## src/rtl/popcnt_pkg.sv

```systemverilog
`default_nettype none
// +--------------------------------------------------------------------------+
// | Module   : popcnt_pkg                                                    |
// | Purpose  : Shared width helpers and output-stage state encoding for the  |
// |            population-count arbiter.                                     |
// | Contents : my_log2    - bits needed to hold a value (minimum 1)          |
// |            pos_width  - count result width for a DATA_W-bit vector       |
// |            id_width   - requester index width for N_REQ requesters       |
// |            out_state_t- EMPTY/FULL state of the result register          |
// | Revision : 1.0 - initial release                                         |
// +--------------------------------------------------------------------------+
package popcnt_pkg;

   // Number of bits needed to represent 'value'. A value of 0 still needs
   // one bit so that derived port widths never collapse to zero.
   function automatic int my_log2(input int value);
      int bits;
      int v;
      bits = 0;
      v    = value;
      for (int i = 0; i < 32; i++) begin
         if (v > 0) begin
            bits = bits + 1;
            v    = v >> 1;
         end
      end
      if (bits == 0) begin
         bits = 1;
      end
      return bits;
   endfunction

   // A full vector of data_w ones must fit, so size for the value data_w.
   function automatic int pos_width(input int data_w);
      return my_log2(data_w);
   endfunction

   // Largest index is n_req-1.
   function automatic int id_width(input int n_req);
      return my_log2(n_req - 1);
   endfunction

   typedef enum logic [0:0] {
      ST_EMPTY = 1'b0,
      ST_FULL  = 1'b1
   } out_state_t;

endpackage : popcnt_pkg
`default_nettype wire

```

## src/rtl/vector_summator.sv

```systemverilog
`default_nettype none
// +--------------------------------------------------------------------------+
// | Module   : vector_summator                                               |
// | Purpose  : Combinational population count of one input vector.          |
// | Ports    : vec  in  DATA_W  vector to count                              |
// |            sum  out POS_W   number of set bits in vec                    |
// | Revision : 1.0 - initial release                                         |
// +--------------------------------------------------------------------------+
module vector_summator
   import popcnt_pkg::*;
#(
   parameter int DATA_W = 10,
   parameter int POS_W  = pos_width(DATA_W)
) (
   input  logic [DATA_W-1:0] vec,
   output logic [POS_W-1:0]  sum
);

   always_comb begin
      sum = '0;
      for (int i = 0; i < DATA_W; i++) begin
         sum = sum + POS_W'(vec[i]);
      end
   end

endmodule : vector_summator
`default_nettype wire

```

## src/rtl/popcnt_arbiter.sv

```systemverilog
`default_nettype none
// +--------------------------------------------------------------------------+
// | Module   : popcnt_arbiter                                                |
// | Purpose  : N_REQ requesters share one population-count datapath through |
// |            a round-robin arbiter; one registered result per cycle.       |
// | Ports    : clk        in  1             rising-edge clock                |
// |            rst        in  1             synchronous active-high reset    |
// |            req_valid  in  N_REQ         per-requester request valid      |
// |            req_data   in  N_REQ*DATA_W  slice k at [k*DATA_W +: DATA_W]  |
// |            req_ready  out N_REQ         one-hot accept (or all zero)     |
// |            out_valid  out 1             result register is occupied      |
// |            out_ready  in  1             downstream takes the result      |
// |            out_sum    out POS_W         set-bit count of granted slice   |
// |            out_id     out ID_W          index of the granted requester   |
// | Revision : 1.0 - initial release                                         |
// +--------------------------------------------------------------------------+
module popcnt_arbiter
   import popcnt_pkg::*;
#(
   parameter int DATA_W = 10,
   parameter int N_REQ  = 4,
   parameter int POS_W  = pos_width(DATA_W),
   parameter int ID_W   = id_width(N_REQ)
) (
   input  logic                    clk,
   input  logic                    rst,
   input  logic [N_REQ-1:0]        req_valid,
   input  logic [N_REQ*DATA_W-1:0] req_data,
   output logic [N_REQ-1:0]        req_ready,
   output logic                    out_valid,
   input  logic                    out_ready,
   output logic [POS_W-1:0]        out_sum,
   output logic [ID_W-1:0]         out_id
);

   out_state_t              state;
   out_state_t              state_next;
   logic [ID_W-1:0]         rr_ptr;
   logic [ID_W-1:0]         rr_ptr_next;
   logic [POS_W-1:0]        sum_next;
   logic [ID_W-1:0]         id_next;

   logic [2*N_REQ-1:0]      valid_dbl;
   logic [N_REQ-1:0]        valid_rot;
   logic                    found;
   logic [ID_W-1:0]         offset;
   logic [ID_W:0]           cand_ext;
   logic [ID_W-1:0]         cand;
   logic                    can_accept;
   logic                    transfer;
   logic [DATA_W-1:0]       granted_slice;
   logic [POS_W-1:0]        slice_sum;

   // ------------------------------------------------------------------
   // Round-robin candidate search: rotate the valid vector so that bit 0
   // corresponds to rr_ptr, pick the lowest set bit, then rotate the
   // resulting offset back into an absolute requester index.
   // ------------------------------------------------------------------
   assign valid_dbl = {req_valid, req_valid};
   assign valid_rot = N_REQ'(valid_dbl >> rr_ptr);

   always_comb begin
      found  = 1'b0;
      offset = '0;
      // Walk downward so the lowest set bit is the last one written.
      for (int i = N_REQ - 1; i >= 0; i--) begin
         if (valid_rot[i]) begin
            found  = 1'b1;
            offset = ID_W'(i);
         end
      end
   end

   // rr_ptr and offset are both below N_REQ, so one conditional subtract
   // performs the modulo.
   assign cand_ext = {1'b0, rr_ptr} + {1'b0, offset};
   assign cand     = (cand_ext >= (ID_W+1)'(N_REQ))
                   ? ID_W'(cand_ext - (ID_W+1)'(N_REQ))
                   : cand_ext[ID_W-1:0];

   // The result register can take a new value when empty, or when its
   // current value leaves this cycle.
   assign can_accept = (state == ST_EMPTY) || out_ready;
   assign transfer   = found && can_accept && !rst;

   always_comb begin
      req_ready = '0;
      for (int k = 0; k < N_REQ; k++) begin
         req_ready[k] = transfer && (cand == ID_W'(k));
      end
   end

   // ------------------------------------------------------------------
   // Granted-slice mux feeding the shared count datapath.
   // ------------------------------------------------------------------
   always_comb begin
      granted_slice = '0;
      for (int k = 0; k < N_REQ; k++) begin
         if (cand == ID_W'(k)) begin
            granted_slice = req_data[k*DATA_W +: DATA_W];
         end
      end
   end

   vector_summator #(
      .DATA_W (DATA_W),
      .POS_W  (POS_W)
   ) u_summator (
      .vec (granted_slice),
      .sum (slice_sum)
   );

   // ------------------------------------------------------------------
   // Output stage: next-state and register-next logic.
   // ------------------------------------------------------------------
   always_comb begin
      state_next  = state;
      sum_next    = out_sum;
      id_next     = out_id;
      rr_ptr_next = rr_ptr;

      if (transfer) begin
         sum_next    = slice_sum;
         id_next     = cand;
         rr_ptr_next = (cand == ID_W'(N_REQ - 1)) ? '0 : cand + ID_W'(1);
      end

      case (state)
         ST_EMPTY: begin
            if (transfer) begin
               state_next = ST_FULL;
            end
         end
         ST_FULL: begin
            // A transfer while full means drain and refill on the same edge.
            if (!transfer && out_ready) begin
               state_next = ST_EMPTY;
            end
         end
         default: begin
            state_next = ST_EMPTY;
         end
      endcase
   end

   always_ff @(posedge clk) begin
      if (rst) begin
         state   <= ST_EMPTY;
         out_sum <= '0;
         out_id  <= '0;
         rr_ptr  <= '0;
      end else begin
         state   <= state_next;
         out_sum <= sum_next;
         out_id  <= id_next;
         rr_ptr  <= rr_ptr_next;
      end
   end

   assign out_valid = (state == ST_FULL);

endmodule : popcnt_arbiter
`default_nettype wire

```

## config.mk

```make
export PLATFORM = asap7
export DESIGN_NAME = popcnt_arbiter
export DESIGN_NICKNAME = d
export VERILOG_FILES = /design/src/rtl/popcnt_pkg.sv /design/src/rtl/vector_summator.sv /design/src/rtl/popcnt_arbiter.sv
export SDC_FILE = /design/constraint.sdc
export NUM_CORES = 1
export LEC_CHECK = 0
export ABC_CLOCK_PERIOD_IN_PS = 430
export BUFFER_PORTS_ARGS = -buffer_cell BUFx2_ASAP7_75t_R
export CAP_MARGIN = 25
export CORE_MARGIN = 1
export CORE_UTILIZATION = 46
export CORNER = BC
export CTS_BUF_LIST = BUFx2_ASAP7_75t_R
export DETAILED_ROUTE_END_ITERATION = 12
export GPL_TIMING_DRIVEN = 0
export PLACE_DENSITY = 0.8
export RECOVER_POWER = 50
export SLEW_MARGIN = 0
export SYNTH_ARGS = -nofsm -noshare
export SYNTH_HDL_FRONTEND = slang
export SYNTH_SLANG_ARGS = --single-unit
```

## constraint.sdc

```tcl
# times in ps, capacitances in fF
create_clock -name clk -period 430 [get_ports clk]
set_input_delay 43 -clock clk [delete_from_list [all_inputs] [get_ports clk]]
set_output_delay 43 -clock clk [all_outputs]
set_load 0.5 [all_outputs]
```

## asap7_excerpts/config.mk

```make
# Some lines of asap7/config.mk
# A value set with ?= is a default, which the design's own settings replace.
export DONT_USE_CELLS          = *x1p*_ASAP7* *xp*_ASAP7*
export DONT_USE_CELLS          += SDF* ICG*
export IO_PLACER_H             ?= M4
export IO_PLACER_V             ?= M5
export PLACE_DENSITY ?= 0.60
export MIN_ROUTING_LAYER       ?= M2
export MIN_CLK_ROUTING_LAYER   ?= M4
export MAX_ROUTING_LAYER       ?= M7
```

## asap7_excerpts/tech.lef

```lef
# Some lines of asap7/lef/asap7_tech_1x_201209.lef
LAYER M1
  TYPE ROUTING ;
  DIRECTION VERTICAL ;
  PITCH 0.036 ;
  WIDTH 0.018 ;
END M1
LAYER M2
  TYPE ROUTING ;
  DIRECTION HORIZONTAL ;
  WIDTH 0.018 ;
  PITCH 0.045 0.036 ;
END M2
LAYER M3
  TYPE ROUTING ;
  DIRECTION VERTICAL ;
  PITCH 0.036 ;
  WIDTH 0.018 ;
END M3
LAYER M4
  TYPE ROUTING ;
  DIRECTION HORIZONTAL ;
  PITCH 0.048 ;
  WIDTH 0.024 ;
END M4
LAYER M5
  TYPE ROUTING ;
  DIRECTION VERTICAL ;
  PITCH 0.048 ;
  WIDTH 0.024 ;
END M5
LAYER M6
  TYPE ROUTING ;
  DIRECTION HORIZONTAL ;
  PITCH 0.064 ;
  WIDTH 0.032 ;
END M6
LAYER M7
  TYPE ROUTING ;
  DIRECTION VERTICAL ;
  PITCH 0.064 ;
  WIDTH 0.032 ;
  TYPE ROUTING ;
  DIRECTION VERTICAL ;
END M7
# Some lines of asap7/lef/asap7sc7p5t_28_R_1x_220121a.lef
SITE asap7sc7p5t
  CLASS CORE ;
  SIZE 0.054 BY 0.270 ;
END asap7sc7p5t
```

## asap7_excerpts/setRC.tcl

```tcl
# Some lines of asap7/setRC.tcl
# kohm/um and fF/um, for estimates until the routed wires are extracted.
set_layer_rc -layer M2 -resistance 4.62311E-02 -capacitance 1.84542E-01
set_layer_rc -layer M3 -resistance 3.63251E-02 -capacitance 1.53955E-01
set_layer_rc -layer M4 -resistance 2.03083E-02 -capacitance 1.89434E-01
set_layer_rc -layer M5 -resistance 1.93005E-02 -capacitance 1.71593E-01
set_layer_rc -layer M6 -resistance 1.18619E-02 -capacitance 1.76146E-01
set_layer_rc -layer M7 -resistance 1.25311E-02 -capacitance 1.47030E-01
set_wire_rc -signal -resistance 3.23151E-02 -capacitance 1.73323E-01
set_wire_rc -clock -resistance 5.13971E-02 -capacitance 1.44549E-01
```

## asap7_excerpts/cells.lib

```liberty
/* Excerpt of the cell library that the flow read, with its values unchanged. Cells: for some kinds
   of gate, the type with the most instances after synthesis of the first run. Some cells of the
   worst setup path after synthesis of the first run are included. Some of that path's arcs have
   their delay table, with only the index points near the path's slews and loads. Where several
   tables fit an arc's edges, the slowest sets its delay; tables that set no delay on this path are
   left out. The other tables are samples, cut to their first index points. All files have the units
   and conditions of the first. Everything else is left out. */
/* asap7/lib/NLDM/asap7sc7p5t_AO_RVT_FF_nldm_211120.lib.gz */
library (asap7sc7p5t_AO_RVT_FF_nldm_211120) {
  delay_model : table_lookup;
  capacitive_load_unit (1,ff);
  leakage_power_unit : "1pW";
  time_unit : "1ps";
  voltage_unit : "1V";
  input_threshold_pct_fall : 50;
  input_threshold_pct_rise : 50;
  nom_temperature : 0;
  nom_voltage : 0.77;
  output_threshold_pct_fall : 50;
  output_threshold_pct_rise : 50;
  slew_lower_threshold_pct_fall : 10;
  slew_lower_threshold_pct_rise : 10;
  slew_upper_threshold_pct_fall : 90;
  slew_upper_threshold_pct_rise : 90;
  operating_conditions (PVT_0P77V_0C) {
    process : 1;
    temperature : 0;
    voltage : 0.77;
  }
  lu_table_template (delay_template_7x7_x1) {
    variable_1 : input_net_transition;
    variable_2 : total_output_net_capacitance;
  }
  power_lut_template (power_template_7x7_x1) {
    variable_1 : input_transition_time;
    variable_2 : total_output_net_capacitance;
  }
  cell (AO21x1_ASAP7_75t_R) {
    area : 0.08748;
    leakage_power () {
      value : 82.0151;
    }
    pin (Y) {
      direction : output;
      function : "(A1 * A2) + (B)";
      internal_power () {
        related_pin : "B";
        when : "(!A1 * !A2)";
        rise_power (power_template_7x7_x1) {
          index_1 ("5, 10");
          index_2 ("0.72, 1.44");
          values ( \
            "0.124563, 0.130423", \
            "0.118582, 0.123404" \
          );
        }
      }
    }
    pin (A1) {
      direction : input;
      capacitance : 0.620008;
      rise_capacitance : 0.620008;
      fall_capacitance : 0.611597;
    }
    pin (A2) {
      direction : input;
      capacitance : 0.634173;
      rise_capacitance : 0.634173;
      fall_capacitance : 0.634001;
    }
    pin (B) {
      direction : input;
      capacitance : 0.634463;
      rise_capacitance : 0.626818;
      fall_capacitance : 0.634463;
    }
  }
  cell (AO222x2_ASAP7_75t_R) {
    area : 0.17496;
    pin (Y) {
      direction : output;
      function : "(A1 * A2) + (B1 * B2) + (C1 * C2)";
      timing () {
        related_pin : "A2";
        timing_sense : positive_unate;
        timing_type : combinational;
        when : "(A1 * B1 * !B2 * C1 * !C2)";
        cell_fall (delay_template_7x7_x1) {
          index_1 ("5, 10, 20");
          index_2 ("1.44, 2.88, 5.76, 11.52");
          values ( \
            "31.2587, 34.398, 39.3814, 47.5683", \
            "32.3345, 35.4821, 40.4612, 48.6222", \
            "34.1767, 37.3149, 42.3133, 50.4894" \
          );
        }
      }
    }
    pin (A1) {
      direction : input;
      capacitance : 0.612009;
      rise_capacitance : 0.604263;
      fall_capacitance : 0.612009;
    }
    pin (A2) {
      direction : input;
      capacitance : 0.577875;
      rise_capacitance : 0.577875;
      fall_capacitance : 0.577731;
    }
    pin (B1) {
      direction : input;
      capacitance : 0.608173;
      rise_capacitance : 0.601094;
      fall_capacitance : 0.608173;
    }
    pin (B2) {
      direction : input;
      capacitance : 0.561761;
      rise_capacitance : 0.561761;
      fall_capacitance : 0.56087;
    }
    pin (C1) {
      direction : input;
      capacitance : 0.652363;
      rise_capacitance : 0.652363;
      fall_capacitance : 0.652259;
    }
    pin (C2) {
      direction : input;
      capacitance : 0.609353;
      rise_capacitance : 0.609353;
      fall_capacitance : 0.602179;
    }
  }
}
/* asap7/lib/NLDM/asap7sc7p5t_INVBUF_RVT_FF_nldm_220122.lib.gz */
library (asap7sc7p5t_INVBUF_RVT_FF_nldm_211120) {
  lu_table_template (delay_template_7x7_x1) {
    variable_1 : input_net_transition;
    variable_2 : total_output_net_capacitance;
  }
  cell (BUFx4f_ASAP7_75t_R) {
    area : 0.11664;
    pin (Y) {
      direction : output;
      function : "A";
      timing () {
        related_pin : "A";
        timing_sense : positive_unate;
        timing_type : combinational;
        cell_rise (delay_template_7x7_x1) {
          index_1 ("5, 10");
          index_2 ("5.76, 11.52");
          values ( \
            "14.6753, 18.7598", \
            "16.171, 20.2855" \
          );
        }
      }
    }
    pin (A) {
      direction : input;
      capacitance : 1.08995;
      rise_capacitance : 1.08995;
      fall_capacitance : 1.08939;
    }
  }
  cell (INVx1_ASAP7_75t_R) {
    area : 0.04374;
    leakage_power () {
      value : 32.6162;
    }
    pin (Y) {
      direction : output;
      function : "!A";
    }
    pin (A) {
      direction : input;
      capacitance : 0.683716;
      rise_capacitance : 0.683678;
      fall_capacitance : 0.683716;
    }
  }
  cell (INVx4_ASAP7_75t_R) {
    area : 0.08748;
    pin (Y) {
      direction : output;
      function : "!A";
      timing () {
        related_pin : "A";
        timing_sense : negative_unate;
        timing_type : combinational;
        cell_fall (delay_template_7x7_x1) {
          index_1 ("10, 20, 40");
          index_2 ("2.88, 5.76");
          values ( \
            "5.67323, 7.83062", \
            "7.1301, 9.94438", \
            "8.92144, 12.7233" \
          );
        }
      }
    }
    pin (A) {
      direction : input;
      capacitance : 2.5933;
      rise_capacitance : 2.5933;
      fall_capacitance : 2.58961;
    }
  }
}
/* asap7/lib/NLDM/asap7sc7p5t_SIMPLE_RVT_FF_nldm_211120.lib.gz */
library (asap7sc7p5t_SIMPLE_RVT_FF_nldm_250407) {
  lu_table_template (delay_template_7x7) {
    variable_1 : input_net_transition;
    variable_2 : total_output_net_capacitance;
  }
  power_lut_template (power_template_7x7) {
    variable_1 : input_transition_time;
    variable_2 : total_output_net_capacitance;
  }
  cell (AND3x1_ASAP7_75t_R) {
    area : 0.08748;
    pin (Y) {
      direction : output;
      function : "(A * B * C)";
      timing () {
        related_pin : "C";
        timing_sense : positive_unate;
        timing_type : combinational;
        cell_fall (delay_template_7x7) {
          index_1 ("10, 20, 40");
          index_2 ("0.72, 1.44");
          values ( \
            "13.1027, 15.0537", \
            "15.9746, 17.9579", \
            "20.0091, 22.0642" \
          );
        }
      }
    }
    pin (A) {
      direction : input;
      capacitance : 0.653322;
      rise_capacitance : 0.652422;
      fall_capacitance : 0.653322;
    }
    pin (B) {
      direction : input;
      capacitance : 0.612447;
      rise_capacitance : 0.612447;
      fall_capacitance : 0.601276;
    }
    pin (C) {
      direction : input;
      capacitance : 0.645417;
      rise_capacitance : 0.645417;
      fall_capacitance : 0.633478;
    }
  }
  cell (FAx1_ASAP7_75t_R) {
    area : 0.20412;
    pin (CON) {
      direction : output;
      function : "(!A * !B) + (!A * !CI) + (!B * !CI)";
    }
    pin (SN) {
      direction : output;
      function : "(A * B * !CI) + (A * !B * CI) + (!A * B * CI) + (!A * !B * !CI)";
      timing () {
        related_pin : "B";
        timing_sense : non_unate;
        timing_type : combinational;
        cell_fall (delay_template_7x7) {
          index_1 ("5, 10, 20, 40");
          index_2 ("0.72, 1.44, 2.88");
          values ( \
            "26.0642, 35.2077, 53.072", \
            "27.3898, 36.5802, 54.5155", \
            "30.2927, 39.5261, 57.5141", \
            "35.8554, 45.5019, 63.7409" \
          );
        }
      }
    }
    pin (A) {
      direction : input;
      capacitance : 2.04328;
      rise_capacitance : 2.04328;
      fall_capacitance : 2.0414;
    }
    pin (B) {
      direction : input;
      capacitance : 2.24198;
      rise_capacitance : 2.23871;
      fall_capacitance : 2.24198;
    }
    pin (CI) {
      direction : input;
      capacitance : 1.65129;
      rise_capacitance : 1.64904;
      fall_capacitance : 1.65129;
    }
  }
  cell (NAND2x1_ASAP7_75t_R) {
    area : 0.08748;
    cell_leakage_power : 73.0228;
    leakage_power () {
      value : 73.0228;
    }
    pin (Y) {
      direction : output;
      function : "(!A) + (!B)";
      internal_power () {
        related_pin : "B";
        rise_power (power_template_7x7) {
          index_1 ("5, 10");
          index_2 ("0.72, 1.44");
          values ( \
            "0.258992, 0.283162", \
            "0.236216, 0.257186" \
          );
        }
      }
    }
    pin (A) {
      direction : input;
      capacitance : 1.07898;
      rise_capacitance : 1.07898;
      fall_capacitance : 1.04531;
    }
    pin (B) {
      direction : input;
      capacitance : 1.08055;
      rise_capacitance : 1.07894;
      fall_capacitance : 1.08055;
    }
  }
  cell (NOR2x1_ASAP7_75t_R) {
    area : 0.08748;
    pin (Y) {
      direction : output;
      function : "(!A * !B)";
      timing () {
        related_pin : "A";
        timing_sense : negative_unate;
        timing_type : combinational;
        cell_fall (delay_template_7x7) {
          index_1 ("40, 80");
          index_2 ("0.72, 1.44");
          values ( \
            "13.8616, 16.8677", \
            "18.0619, 21.9238" \
          );
        }
      }
    }
    pin (A) {
      direction : input;
      capacitance : 1.08944;
      rise_capacitance : 1.05275;
      fall_capacitance : 1.08944;
    }
    pin (B) {
      direction : input;
      capacitance : 1.10419;
      rise_capacitance : 1.10419;
      fall_capacitance : 1.10223;
    }
  }
  cell (OR3x1_ASAP7_75t_R) {
    area : 0.08748;
    cell_leakage_power : 72.8067;
    leakage_power () {
      value : 72.8067;
    }
    pin (Y) {
      direction : output;
      function : "(A) + (B) + (C)";
    }
    pin (A) {
      direction : input;
      capacitance : 0.653695;
      rise_capacitance : 0.653695;
      fall_capacitance : 0.652467;
    }
    pin (B) {
      direction : input;
      capacitance : 0.613187;
      rise_capacitance : 0.60146;
      fall_capacitance : 0.613187;
    }
    pin (C) {
      direction : input;
      capacitance : 0.646268;
      rise_capacitance : 0.633163;
      fall_capacitance : 0.646268;
    }
  }
}
```

# The excerpt's cells in the synthesized netlist of the first run
synth_cells_by_type:
  columns: ["cell", "n", "area_um2"]
  rows:
  - ["INVx1", 21, 0.919]
  - ["AO21x1", 16, 1.400]
  - ["NAND2x1", 11, 0.962]
  - ["OR3x1", 10, 0.875]
  - ["AND3x1", 9, 0.787]
  - ["FAx1", 5, 1.021]
  - ["NOR2x1", 5, 0.437]
  - ["AO222x2", 4, 0.700]
  - ["INVx4", 3, 0.262]
  - ["BUFx4f", 2, 0.233]
  - ["other types (27)", 70, 10.104]
  - ["all cells", 156, 17.700]

# Worst setup path after synthesis of the first run, arc by arc
# No wires, ideal clock.
synth_path_start:
  path_kind: "input -> register"
  port_arrival_ps: 43.0
synth_path_arcs:
  columns: ["cell", "pins", "edge_in_out", "input_transition_ps", "output_load_fF", "cell_delay_ps", "out_arrival_ps"]
  rows:
  - ["BUFx4f", "A -> Y", "rise -> rise", 0.0, 8.81, 15.3, 58.3]
  - ["INVx4", "A -> Y", "rise -> fall", 16.2, 2.77, 6.5, 64.8]
  - ["AO22x1", "A1 -> Y", "fall -> fall", 7.5, 0.58, 18.4, 83.2]
  - ["AO222x2", "A2 -> Y", "fall -> fall", 7.6, 3.36, 35.8, 118.9]
  - ["AND2x2", "A -> Y", "fall -> fall", 16.3, 3.07, 21.1, 140.0]
  - ["AO222x2", "A2 -> Y", "fall -> fall", 11.2, 0.63, 30.8, 170.8]
  - ["AO21x1", "B -> Y", "fall -> fall", 9.2, 1.65, 18.7, 189.5]
  - ["FAx1", "CI -> CON", "fall -> rise", 11.7, 2.35, 24.2, 213.6]
  - ["FAx1", "CON -> SN", "rise -> fall", 42.3, 1.99, 20.6, 234.3]
  - ["XOR2x2", "A -> Y", "fall -> rise", 36.3, 2.24, 32.1, 266.4]
  - ["FAx1", "B -> SN", "rise -> fall", 11.9, 0.68, 27.5, 293.9]
  - ["INVx1", "A -> Y", "fall -> rise", 20.1, 2.24, 14.1, 307.9]
  - ["FAx1", "B -> CON", "rise -> fall", 18.0, 0.68, 15.7, 323.7]
  - ["FAx1", "CON -> SN", "fall -> rise", 19.1, 0.68, 12.4, 336.1]
  - ["INVx1", "A -> Y", "rise -> fall", 25.2, 1.65, 11.6, 347.6]
  - ["FAx1", "CI -> CON", "fall -> rise", 14.1, 0.68, 16.0, 363.6]
  - ["INVx1", "A -> Y", "rise -> fall", 25.6, 2.04, 12.9, 376.5]
  - ["FAx1", "A -> CON", "fall -> rise", 15.9, 3.02, 28.9, 405.4]
  - ["NOR2x1", "A -> Y", "rise -> fall", 49.6, 1.06, 16.4, 421.8]
  - ["AND3x1", "C -> Y", "fall -> fall", 18.1, 0.56, 15.0, 436.8]
  - ["OR5x1", "E -> Y", "fall -> fall", 6.1, 0.62, 31.2, 468.0]
synth_path_end:
  arrival_ps: 468.0
  required_ps: 418.9
  slack_ps: -49.1

==> impl_metrics.yaml, run 1 <==
outcome:
  outcome: "complete, but fails checks"
  violations: "setup timing"
clocking:
  postCtsHoldBufs: 0
  post_cts_clock_slew_at_the_launch_and_capture_registers_of_the_worst_setup_and_hold_paths_ps: 15
  numCtsBuffers: 3
  cts_max_level: 1
  clockBufferDepth: 2
  worst_skew_pair.late_latency_ps: 29
  cts_sink_cnt: 9
  cts_tree: "done"
  clock-root-buffer: "BUFx2"
sta:
  timing.final.setup_violations: 3
  hold_violations: 0
  max_slew_violation_total_from_the_final_report: 0
  totalNegativeSetupSlack_ps: -118
  final_min_period_over_clock_period_pct: 110
  max_clock_freq_mhz: 2120
  rsz0062_at_grt: "yes"
  timing.hold.ws_ps: 25.7
  clock_skew_ps: 2.18
  max_slew.worst_pin.slew_ps: 55.3
  postLayoutSetupSlackWorst_ps: -42.3
  timing.slew.headroom_pct: 82.7
  period_minus_slack_ps: 472
worst_setup_path:
  worst_setup_path_start_kind: "flip-flop"
  critical_path.endpoint_type: "flip-flop"
  critical_path_peak_fanout: 5
  cp.arrival_ps: 500
  worstRegToRegCells: 20
  worstSetupPathType: "reg2reg"
  cp_data_required_time_ps: 458
routing:
  finalWirelength_um: 469
  wire_length_on_m2_um: 152
  route.detailed.vias_per_inst: 6.54
  m3WireLength_um: 229
  detailedRoute.firstPassIterationCount: 2
  count_of_unresolved_drc_violations_after_routing: 0
  violation_count_after_the_first_detailed_routing_iteration: 33
  drtAntennaViolNets: 0
  route.vias.total: 1765
  wl_per_cell_um: 1.74
  dr_wl_m4_um: 53
floorplanning:
  fp.dieW_um: 8.20
  die_height_um: 8.20
  start_util_pct: 48.4
  core_area_sq_um: 36.6
  fp-row-count: 22
  ioPinCount: 58
  fp.dieArea_sq_um: 67.3
pwr:
  vdd.ir_drop.worst_v: 0.00440
  p_comb_share_pct: 75.6
  p_switching_uw: 122
  clock_power_share_pct: 7.6
  netSwitchingFraction_pct: 42.6
  power_frac_seq_pct: 16.7
  power-per-cell-area_nw_per_um2: 11400
  report.power.total_uw: 286
  cell_internal_pwr_uw: 164
  power.leakage_uw: 0.0155
placement:
  detailed_placement_hpwl_um: 370
  io_buffer_count: 53
  place_congestion: 0.486
  post-place-cells: 253
logic_synthesis:
  synth_top_cells_by_area: "DFFHQNx1 (15%), AO21x1 (7.9%), FAx1 (5.8%), NAND2x1 (5.4%), INVx1 (5.2%)"
  synth_top_area_share_pct: 14.8
  synth_warnings: 1
  synthesis.instances: 156
  post_synth_num_cell_types: 37
  netlist.top_cell.by_area: "DFFHQNx1"
  syn-num-nets: 208
  synth_seq_cells: 9
  syn_avg_cell_area_sq_um: 0.113
  synthesis.area_sq_um: 17.7
  synth-seq-area-share_pct: 14.8
layout:
  layout.core_utilization_pct: 68.3
  most-common-layout-cells: "BUFx2 (58), INVx1 (20), AO21x1 (16), BUFx3 (14)"
  n_antenna_cell: 0
  most_frequent_standard_cell_in_the_layout_excluding_fill_and_tap_cells: "BUFx2"
  layout-drive-gt1-share_pct: 51.8
  design.final.nets: 279
  area_growth_syn_to_layout_pct: 41.1
  layoutNonFillerInstCount: 270
worst_hold_path:
  hold_path.class: "in2reg"
  timing.hold.worst_path_depth: 2
flow_run:
  cap_viol_max_count: 0
grt:
  grt_pass1_wl_um: 757
  via_count_of_the_first_global_routing_pass: 1734
  globalRouteOverflowTotal: 0
  grt_usage_pct: 8.67
  grt_start_max_net_pins: 11
## routing by layer
layer | global-route usage (%) | part of all wire [%]
M2 | 17.8 | 32
M3 | 17.9 | 49
M4 | 3.13 | 11
M5 | 3.54 | 7.0
M6 | 0 | 0
M7 | 0 | 0
## metrics by stage
stage	worst slack [ps]	area, sq um
6_report	-42.3	25.0
5_1_grt	-58.1	25.0
4_1_cts	-39.9	24.8
3_5_place_dp	-60.6	23.5
3_3_place_gp	-56.2	23.5
2_1_floorplan	-36.3	18.3
## registers in the layout, summed over array words and instances, names as in the netlist
name and count:
out_id 2, rr_ptr 2, out_valid 1, out_sum 4
## cell families (layout without fill, tap and decap cells)
group / Yosys count / in the layout / share of synthesized area (%)
AOI/OAI and AO/OA: 57 / 57 / 40.7
xor gates and xnor gates: 2 / 2 / 1.81
adders and majority gates: 5 / 5 / 5.77
buffers and inverters: 35 / 105 / 12.7
DFF: 9 / 9 / 14.8
and+or+nand+nor: 48 / 48 / 24.2
## cells in the mapped netlist
library cell	instances
AND2x2	5
AND3x1	9
AND4x1	3
AO21x1	16
AO222x2	4
AO22x1	5
AO31x2	2
AO32x1	4
AO33x2	1
AOI211x1	2
AOI21x1	2
AOI221x1	1
AOI22x1	3
BUFx2	3
BUFx3	3
BUFx4f	2
BUFx6f	2
DFFHQNx1	9
FAx1	5
INVx1	21
INVx2	1
INVx4	3
NAND2x1	11
NOR2x1	5
OA211x2	4
OA21x2	6
OA222x2	1
OA22x2	1
OA31x2	1
OAI21x1	2
OAI22x1	2
OR2x2	3
OR3x1	10
OR4x1	1
OR5x1	1
XNOR2x2	1
XOR2x2	1
## critical path, stage by stage, from the launching register on
cell,delay (ps)
DFFHQNx1,40
BUFx6f,17
INVx6,5
AO22x2,17
AO222x2,37
AND2x4,19
AO222x2,28
AO21x1,20
FAx1,35
BUFx3,17
XOR2x2,25
FAx1,29
INVx1,13
FAx1,28
INVx1,13
FAx1,17
INVx1,12
FAx1,31
NOR2x1,16
OA211x2,29
AO21x1,16
## final timing paths
check	startpoint	to	slack, ps
setup / recovery	rr_ptr[1]	out_sum[3]	-42
hold reg to reg	out_id[1]	out_id[1]	44
hold / removal	rst	rr_ptr[0]	26
setup reg to reg	rr_ptr[1]	out_sum[3]	-42
## layout make-up
class,count,area [sq um]
Inverter,25,1.31
Fill cell,215,11.6
Timing Repair Buffer,68,5.23
Tap cell,44,1.28
Clock inverter,1,0.0583
Clock buffer,3,0.219
Multi-Input combinational cell,112,13.0
Buffer,8,1.22
Sequential cell,9,2.62
## power groups by stage
stage	Clock (uW)	Sequential (uW)	Combinational [uW]
2_1_floorplan	0	48.5	171
3_3_place_gp	0	48.8	197
3_5_place_dp	0	48.8	200
4_1_cts	21.9	47.8	213
5_1_grt	23.0	48.1	226
6_report	21.8	47.8	216
## repair_timing
| item | CTS | global route |
|---|---|---|
| endpoints found under the setup margin | 4 | 4 |
| setup buffers | 12 | 3 |
| gates resized for setup | 4 | 1 |
| pin swaps | 17 | 12 |
(Power assumes the default switching activity.)
==> inputs of run 2 (changes only) <==
- CORE_UTILIZATION: 46 -> 44
- SYNTH_HIERARCHICAL: unset -> 1
- SYNTH_MINIMUM_KEEP_SIZE: unset -> 0
==> impl_metrics.yaml, run 2 <==
floorplanning:
  core_area_sq_um: 30.6
  start_util_pct: 47.2
  fp-row-count: 20
  fp.dieW_um: 7.73
  ioPinCount: 58
  fp.dieArea_sq_um: 59.8
  die_height_um: 7.73
sta:
  rsz0062_at_grt: "yes"
  totalNegativeSetupSlack_ps: -2.15
  clock_skew_ps: 2.05
  timing.slew.headroom_pct: 85.7
  period_minus_slack_ps: 432
  final_min_period_over_clock_period_pct: 100
  max_clock_freq_mhz: 2310
  postLayoutSetupSlackWorst_ps: -2.15
  max_slew.worst_pin.slew_ps: 45.9
  timing.final.setup_violations: 1
  max_slew_violation_total_from_the_final_report: 0
  hold_violations: 0
worst_setup_path:
  crit-reg2reg-capture: "out_sum[2]"
  timing.critical_path.max_delay_family: "adder cells"
  worst_setup_path_start_kind: "flip-flop"
  path_cells: "INVx3, OR3x1, AO32x1, BUFx3, AND2x4, AO222x2, AO21x2, INVx2, FAx1, INVx1, FAx1, INVx1, FAx1, AND2x2, FAx1, XOR2x2, OA21x2"
  worstSetupPathType: "reg2reg"
  cp_common_cell: "FAx1"
  timing.reg2reg.setup_slack_ps: -2
  critPathBufInv: 5
  cp.arrival_ps: 454
  critical_path.endpoint_type: "flip-flop"
  worstReg2RegStart: "rr_ptr[1]"
  critical_path_peak_fanout: 6
  worstRegToRegCells: 17
  timing.critical_path.slowest_cell_delay_ps: 52
  cp_data_required_time_ps: 452
  timing.critical_path.slowest_stage_cell: "DFFHQNx2"
clocking:
  cts_max_level: 1
  numCtsBuffers: 3
  clockBufferDepth: 2
  postCtsHoldBufs: 0
  cts_sink_cnt: 9
  worst_skew_pair.late_latency_ps: 29
  cts_tree: "done"
  clock-root-buffer: "BUFx2"
  post_cts_clock_slew_at_the_launch_and_capture_registers_of_the_worst_setup_and_hold_paths_ps: 14
placement:
  post-place-cells: 221
  detailed_placement_hpwl_um: 306
  io_buffer_count: 56
  place_congestion: 0.467
  placedInstanceArea_sq_um: 19.8
  preCtsSetupSlack_ps: -43.1
routing:
  route.detailed.vias_per_inst: 6.02
  count_of_unresolved_drc_violations_after_routing: 0
  wire_length_on_m2_um: 112
  dr_wl_m4_um: 34
  drtAntennaViolNets: 0
  finalWirelength_um: 384
  m3WireLength_um: 192
  detailedRoute.firstPassIterationCount: 3
  violation_count_after_the_first_detailed_routing_iteration: 42
  route.vias.total: 1439
  wl_per_cell_um: 1.61
logic_synthesis:
  ys_dominant_reg_cell: "DFFHQNx1"
  synth_compound_area_share_pct: 44.6
  syn-num-nets: 178
  post_synth_num_cell_types: 28
  yosys.cell_count.top_type: "INVx1"
  main_combinational_cell_family_by_area_after_synthesis: "compound AO/OA/AOI/OAI gates"
  synthesis.instances: 125
  synth-seq-area-share_pct: 18.2
  post_synthesis_simple_gate_area_fraction_pct: 12.5
  synth_top_cells_by_area: "DFFHQNx1 (18%), AO222x2 (11%), AO21x1 (8.5%), FAx1 (8.5%), INVx1 (7.0%)"
  syn_avg_cell_area_sq_um: 0.116
  synth_warnings: 33
  yosys.area_share.adder_pct: 8.48
  netlist.top_cell.by_area: "DFFHQNx1"
  synth_top_area_share_pct: 18.2
  synth_async_sr_flop_share_pct: 0
  synthesis.area_sq_um: 14.4
  synth_top_cells_by_count: "INVx1 (23), AO21x1 (14), AO222x2 (9), DFFHQNx1 (9), AO21x2 (8)"
  synth_seq_cells: 9
  post_synth_xor_area_fraction_pct: 2.42
outcome:
  violations: "setup timing"
  outcome: "complete, but fails checks"
worst_hold_path:
  holdCritStartpoint: "rst"
  timing.hold.worst_endpoint: "rr_ptr[0]"
  hold_path.class: "in2reg"
  timing.hold.worst_path_depth: 2
layout:
  layout_top_registers: "out_sum: 4 flops, out_id: 2 flops, rr_ptr: 2 flops"
  largest_reg_flops: 4
  most_frequent_standard_cell_in_the_layout_excluding_fill_and_tap_cells: "BUFx2"
  n_antenna_cell: 0
  design.final.nets: 253
  layout-drive-gt1-share_pct: 62.8
  layout.core_utilization_pct: 69.8
  final_area_sq_um: 21.4
  most-common-layout-cells: "BUFx2 (62), INVx1 (20), BUFx3 (16), AO21x1 (14), AO222x2 (9)"
  area_growth_syn_to_layout_pct: 47.8
  layoutNonFillerInstCount: 239
  registers.top_by_ff_count: "out_sum"
grt:
  via_count_of_the_first_global_routing_pass: 1552
  grt_usage_pct: 7.91
  globalRouteOverflowTotal: 0
  grt_start_max_net_pins: 11
  grt_pass1_wl_um: 619
flow_run:
  cap_viol_max_count: 0
pwr:
  power.leakage_uw: 0.0124
  vdd.ir_drop.worst_v: 0.00958
  power-per-cell-area_nw_per_um2: 14200
==> run 2: final cells by class <==
class                           count  area (sq um)
Buffer                              7         0.700
Clock buffer                        4         0.292
Fill cell                         175          9.26
Inverter                           27          1.36
Multi-Input combinational cell     82          9.84
Sequential cell                     9          2.64
Tap cell                           40          1.17
Timing Repair Buffer               70          5.37
==> run 2: how the worst max path moves through the flow <==
stage	slack (ps)	start	depth (start not counted)	endpoint
global route	-20	rr_ptr[1]	17	out_sum[2]
global placement	-41	req_valid[1]	15	out_sum[1]
finish	-2	rr_ptr[1]	17	out_sum[2]
floorplan	-9	rr_ptr[1]	15	out_sum[1]
CTS	-0.8	rr_ptr[1]	15	out_sum[2]
detailed placement	-43	req_valid[1]	15	out_sum[1]
==> run 2: through the flow <==
stage	hold slack, ps	total power, uW
detailed placement	49.8	235
floorplan	38.3	206
global placement	49.6	233
finish	23.4	304
global route	23.2	317
CTS	23.6	291
==> run 2: cell families after synthesis <==
kind of cell,count (synthesis)
AO/OA/AOI/OAI,54
buffers and inverters,34
AND/OR/NAND/NOR,20
flip-flops,9
adder cells (fa/ha/maj),6
XOR/XNOR,2
==> run 2: timing repair <==
action,CTS,global route
pin swaps,10,1
setup buffers,10,5
cloned,0,0
gates resized for setup,7,0
endpoints found under the setup margin,3,3
==> run 2: power by group <==
part	total (uW)	switching, uW	internal (uW)
combinational	231	97.2	134
clock	23.5	11.2	12.3
sequential	49.6	3.43	46.2
total	304	112	192
==> run 2: metal layers <==
metal / track usage (%) / vias to the layer above / part of all wire [%]
M7: 0 / - / 0
M6: 0 / 0 / 0
M5: 4.79 / 0 / 12
M4: 3.22 / 42 / 8.9
M3: 17.1 / 96 / 50
M2: 13.5 / 720 / 29
M1: - / 581 / -
==> inputs of run 3 (changes only) <==
- PLACE_DENSITY: 0.8 -> 0.91
==> impl_metrics.yaml, run 3 (synthesis gave the netlist of run 2 again) <==
outcome:
  outcome: "finished, final reports clean"
worst_setup_path:
  timing.critical_path.slowest_stage_cell: "DFFHQNx2"
  cp_data_required_time_ps: 453
  cp.arrival_ps: 448
  cp_common_cell: "FAx1"
  path_cells: "INVx3, AO22x2, AO222x2, AND2x4, AO222x2, AO21x2, FAx1, FAx1, INVx1, FAx1, AND2x2, FAx1, XOR2x2, OA21x2"
  worstSetupPathType: "reg2reg"
  critical_path_peak_fanout: 7
  timing.critical_path.slowest_cell_delay_ps: 51
  critical_path.endpoint_type: "flip-flop"
  worst_setup_path_start_kind: "flip-flop"
grt:
  grt_start_max_net_pins: 11
  grt_pass1_wl_um: 647
  grt_usage_pct: 8.30
  globalRouteOverflowTotal: 0
  via_count_of_the_first_global_routing_pass: 1549
pwr:
  report.power.total_uw: 292
  clock_power_share_pct: 8.0
  netSwitchingFraction_pct: 37.1
  power_frac_seq_pct: 16.9
  power.leakage_uw: 0.0123
  cell_internal_pwr_uw: 184
  p_comb_share_pct: 75.1
  power-per-cell-area_nw_per_um2: 13800
  vdd.ir_drop.worst_v: 0.00983
  p_switching_uw: 108
flow_run:
  cap_viol_max_count: 0
sta:
  postLayoutSetupSlackWorst_ps: 4.74
  rsz0062_at_grt: "yes"
  final_min_period_over_clock_period_pct: 98.9
  max_clock_freq_mhz: 2350
  period_minus_slack_ps: 425
  totalNegativeSetupSlack_ps: 0
  timing.slew.headroom_pct: 84.9
  max_slew.worst_pin.slew_ps: 48.2
  hold_violations: 0
  timing.final.setup_violations: 0
  max_slew_violation_total_from_the_final_report: 0
  clock_skew_ps: 1.54
layout:
  ff_latch_area_sq_um: 2.64
  layout-drive-gt1-share_pct: 62.6
  layout.core_utilization_pct: 69.3
  n_antenna_cell: 0
  most-common-layout-cells: "BUFx2 (62), INVx1 (21), BUFx3 (16), AO21x1 (14), AO222x2 (9)"
  num-fill-cells: 186
  most_frequent_standard_cell_in_the_layout_excluding_fill_and_tap_cells: "BUFx2"
  layoutNonFillerInstCount: 238
  area_growth_syn_to_layout_pct: 46.8
  layout_top_registers: "out_sum: 4 flops, out_id: 2 flops, rr_ptr: 2 flops"
  design.final.nets: 252
  registers.top_by_ff_count: "out_sum"
  largest_reg_flops: 4
  multiInputGateArea_sq_um: 9.86
routing:
  detailedRoute.firstPassIterationCount: 3
  route.vias.total: 1532
  count_of_unresolved_drc_violations_after_routing: 0
  dr_wl_m4_um: 40
  m3WireLength_um: 199
  route.detailed.vias_per_inst: 6.44
  top_layer_used: "M5"
  wire_length_on_m2_um: 117
  drtAntennaViolNets: 0
  violation_count_after_the_first_detailed_routing_iteration: 32
  finalWirelength_um: 404
  wl_per_cell_um: 1.70
clocking:
  worst_skew_pair.late_latency_ps: 29
  postCtsHoldBufs: 0
  post_cts_clock_slew_at_the_launch_and_capture_registers_of_the_worst_setup_and_hold_paths_ps: 13
  clockBufferDepth: 2
  cts_max_level: 1
  clock-root-buffer: "BUFx2"
  cts_sink_cnt: 9
  cts_tree: "done"
  numCtsBuffers: 3
floorplanning:
  ioPinCount: 58
  fp.dieArea_sq_um: 59.8
  fp.dieW_um: 7.73
  core_area_sq_um: 30.6
  die_height_um: 7.73
  start_util_pct: 47.2
  fp-row-count: 20
placement:
  post-place-cells: 221
  io_buffer_count: 56
  detailed_placement_hpwl_um: 334
  place_congestion: 0.495
  preCtsSetupSlack_ps: -42.3
worst_hold_path:
  hold_path.class: "in2reg"
==> run 3: changes by cell type in the layout (fill, tap and decap cells not counted) <==
cell	before	now
INVx1	20	21
AO32x2	0	1
INVx2	4	3
AO32x1	3	2
BUFx6f	3	2
==> run 3: layer usage <==
metal / vias up / GRT usage (%)
M7: - / 0
M6: 0 / 0
M5: 0 / 5.22
M4: 47 / 2.87
M3: 134 / 17.4
M2: 771 / 15.2
M1: 580 / -
==> run 3: repair_timing <==
item,in CTS,in global routing
setup buffers,10,4
endpoints found under the hold margin,0,0
setup endpoints to repair,3,3
pin swaps,8,4
resized for setup,3,1
==> run 3: layout make-up <==
class | instances | share of cell area (%)
Sequential cell | 9 | 12.4
Tap cell | 40 | 5.50
Buffer | 6 | 2.89
Inverter | 27 | 6.32
Clock buffer | 4 | 1.37
Timing Repair Buffer | 70 | 25.0
Multi-Input combinational cell | 82 | 46.5
==> run 3: power by group through the flow <==
stage | logic [uW] | registers, uW | clock network, uW
5_1_grt | 230 | 49.9 | 24.4
3_5_place_dp | 185 | 50.7 | 0
3_3_place_gp | 181 | 50.5 | 0
2_1_floorplan | 156 | 50.2 | 0
6_report | 219 | 49.5 | 23.3
4_1_cts | 210 | 49.6 | 23.5
==> run 3: worst max-delay path: cells and delay by family, from the launching register on <==
family | cells | cell delay, ps
AOI/OAI and AO/OA | 5 | 119
xor gates and xnor gates | 1 | 29
adders and majority gates | 4 | 150
buffers and inverters | 2 | 27
DFF | 1 | 51
and+or+nand+nor | 2 | 41
==> run 3: path summary, 6_finish.rpt <==
check                                   to  cells past startpoint  slack, ps       from
worst min-delay path             rr_ptr[0]                      2         24        rst
worst max register to register  out_sum[2]                     14          5  rr_ptr[1]
worst max-delay path            out_sum[2]                     14          5  rr_ptr[1]
worst min register to register   out_id[0]                      2         51  out_id[0]
==> run 3: stage by stage <==
step                area, sq um  hold WS [ps]
finish                     21.2          23.7
global route               21.2          23.7
CTS                        20.9          23.3
detailed placement         19.8          50.5
global placement           19.8          50.0
floorplan                  14.5          38.3
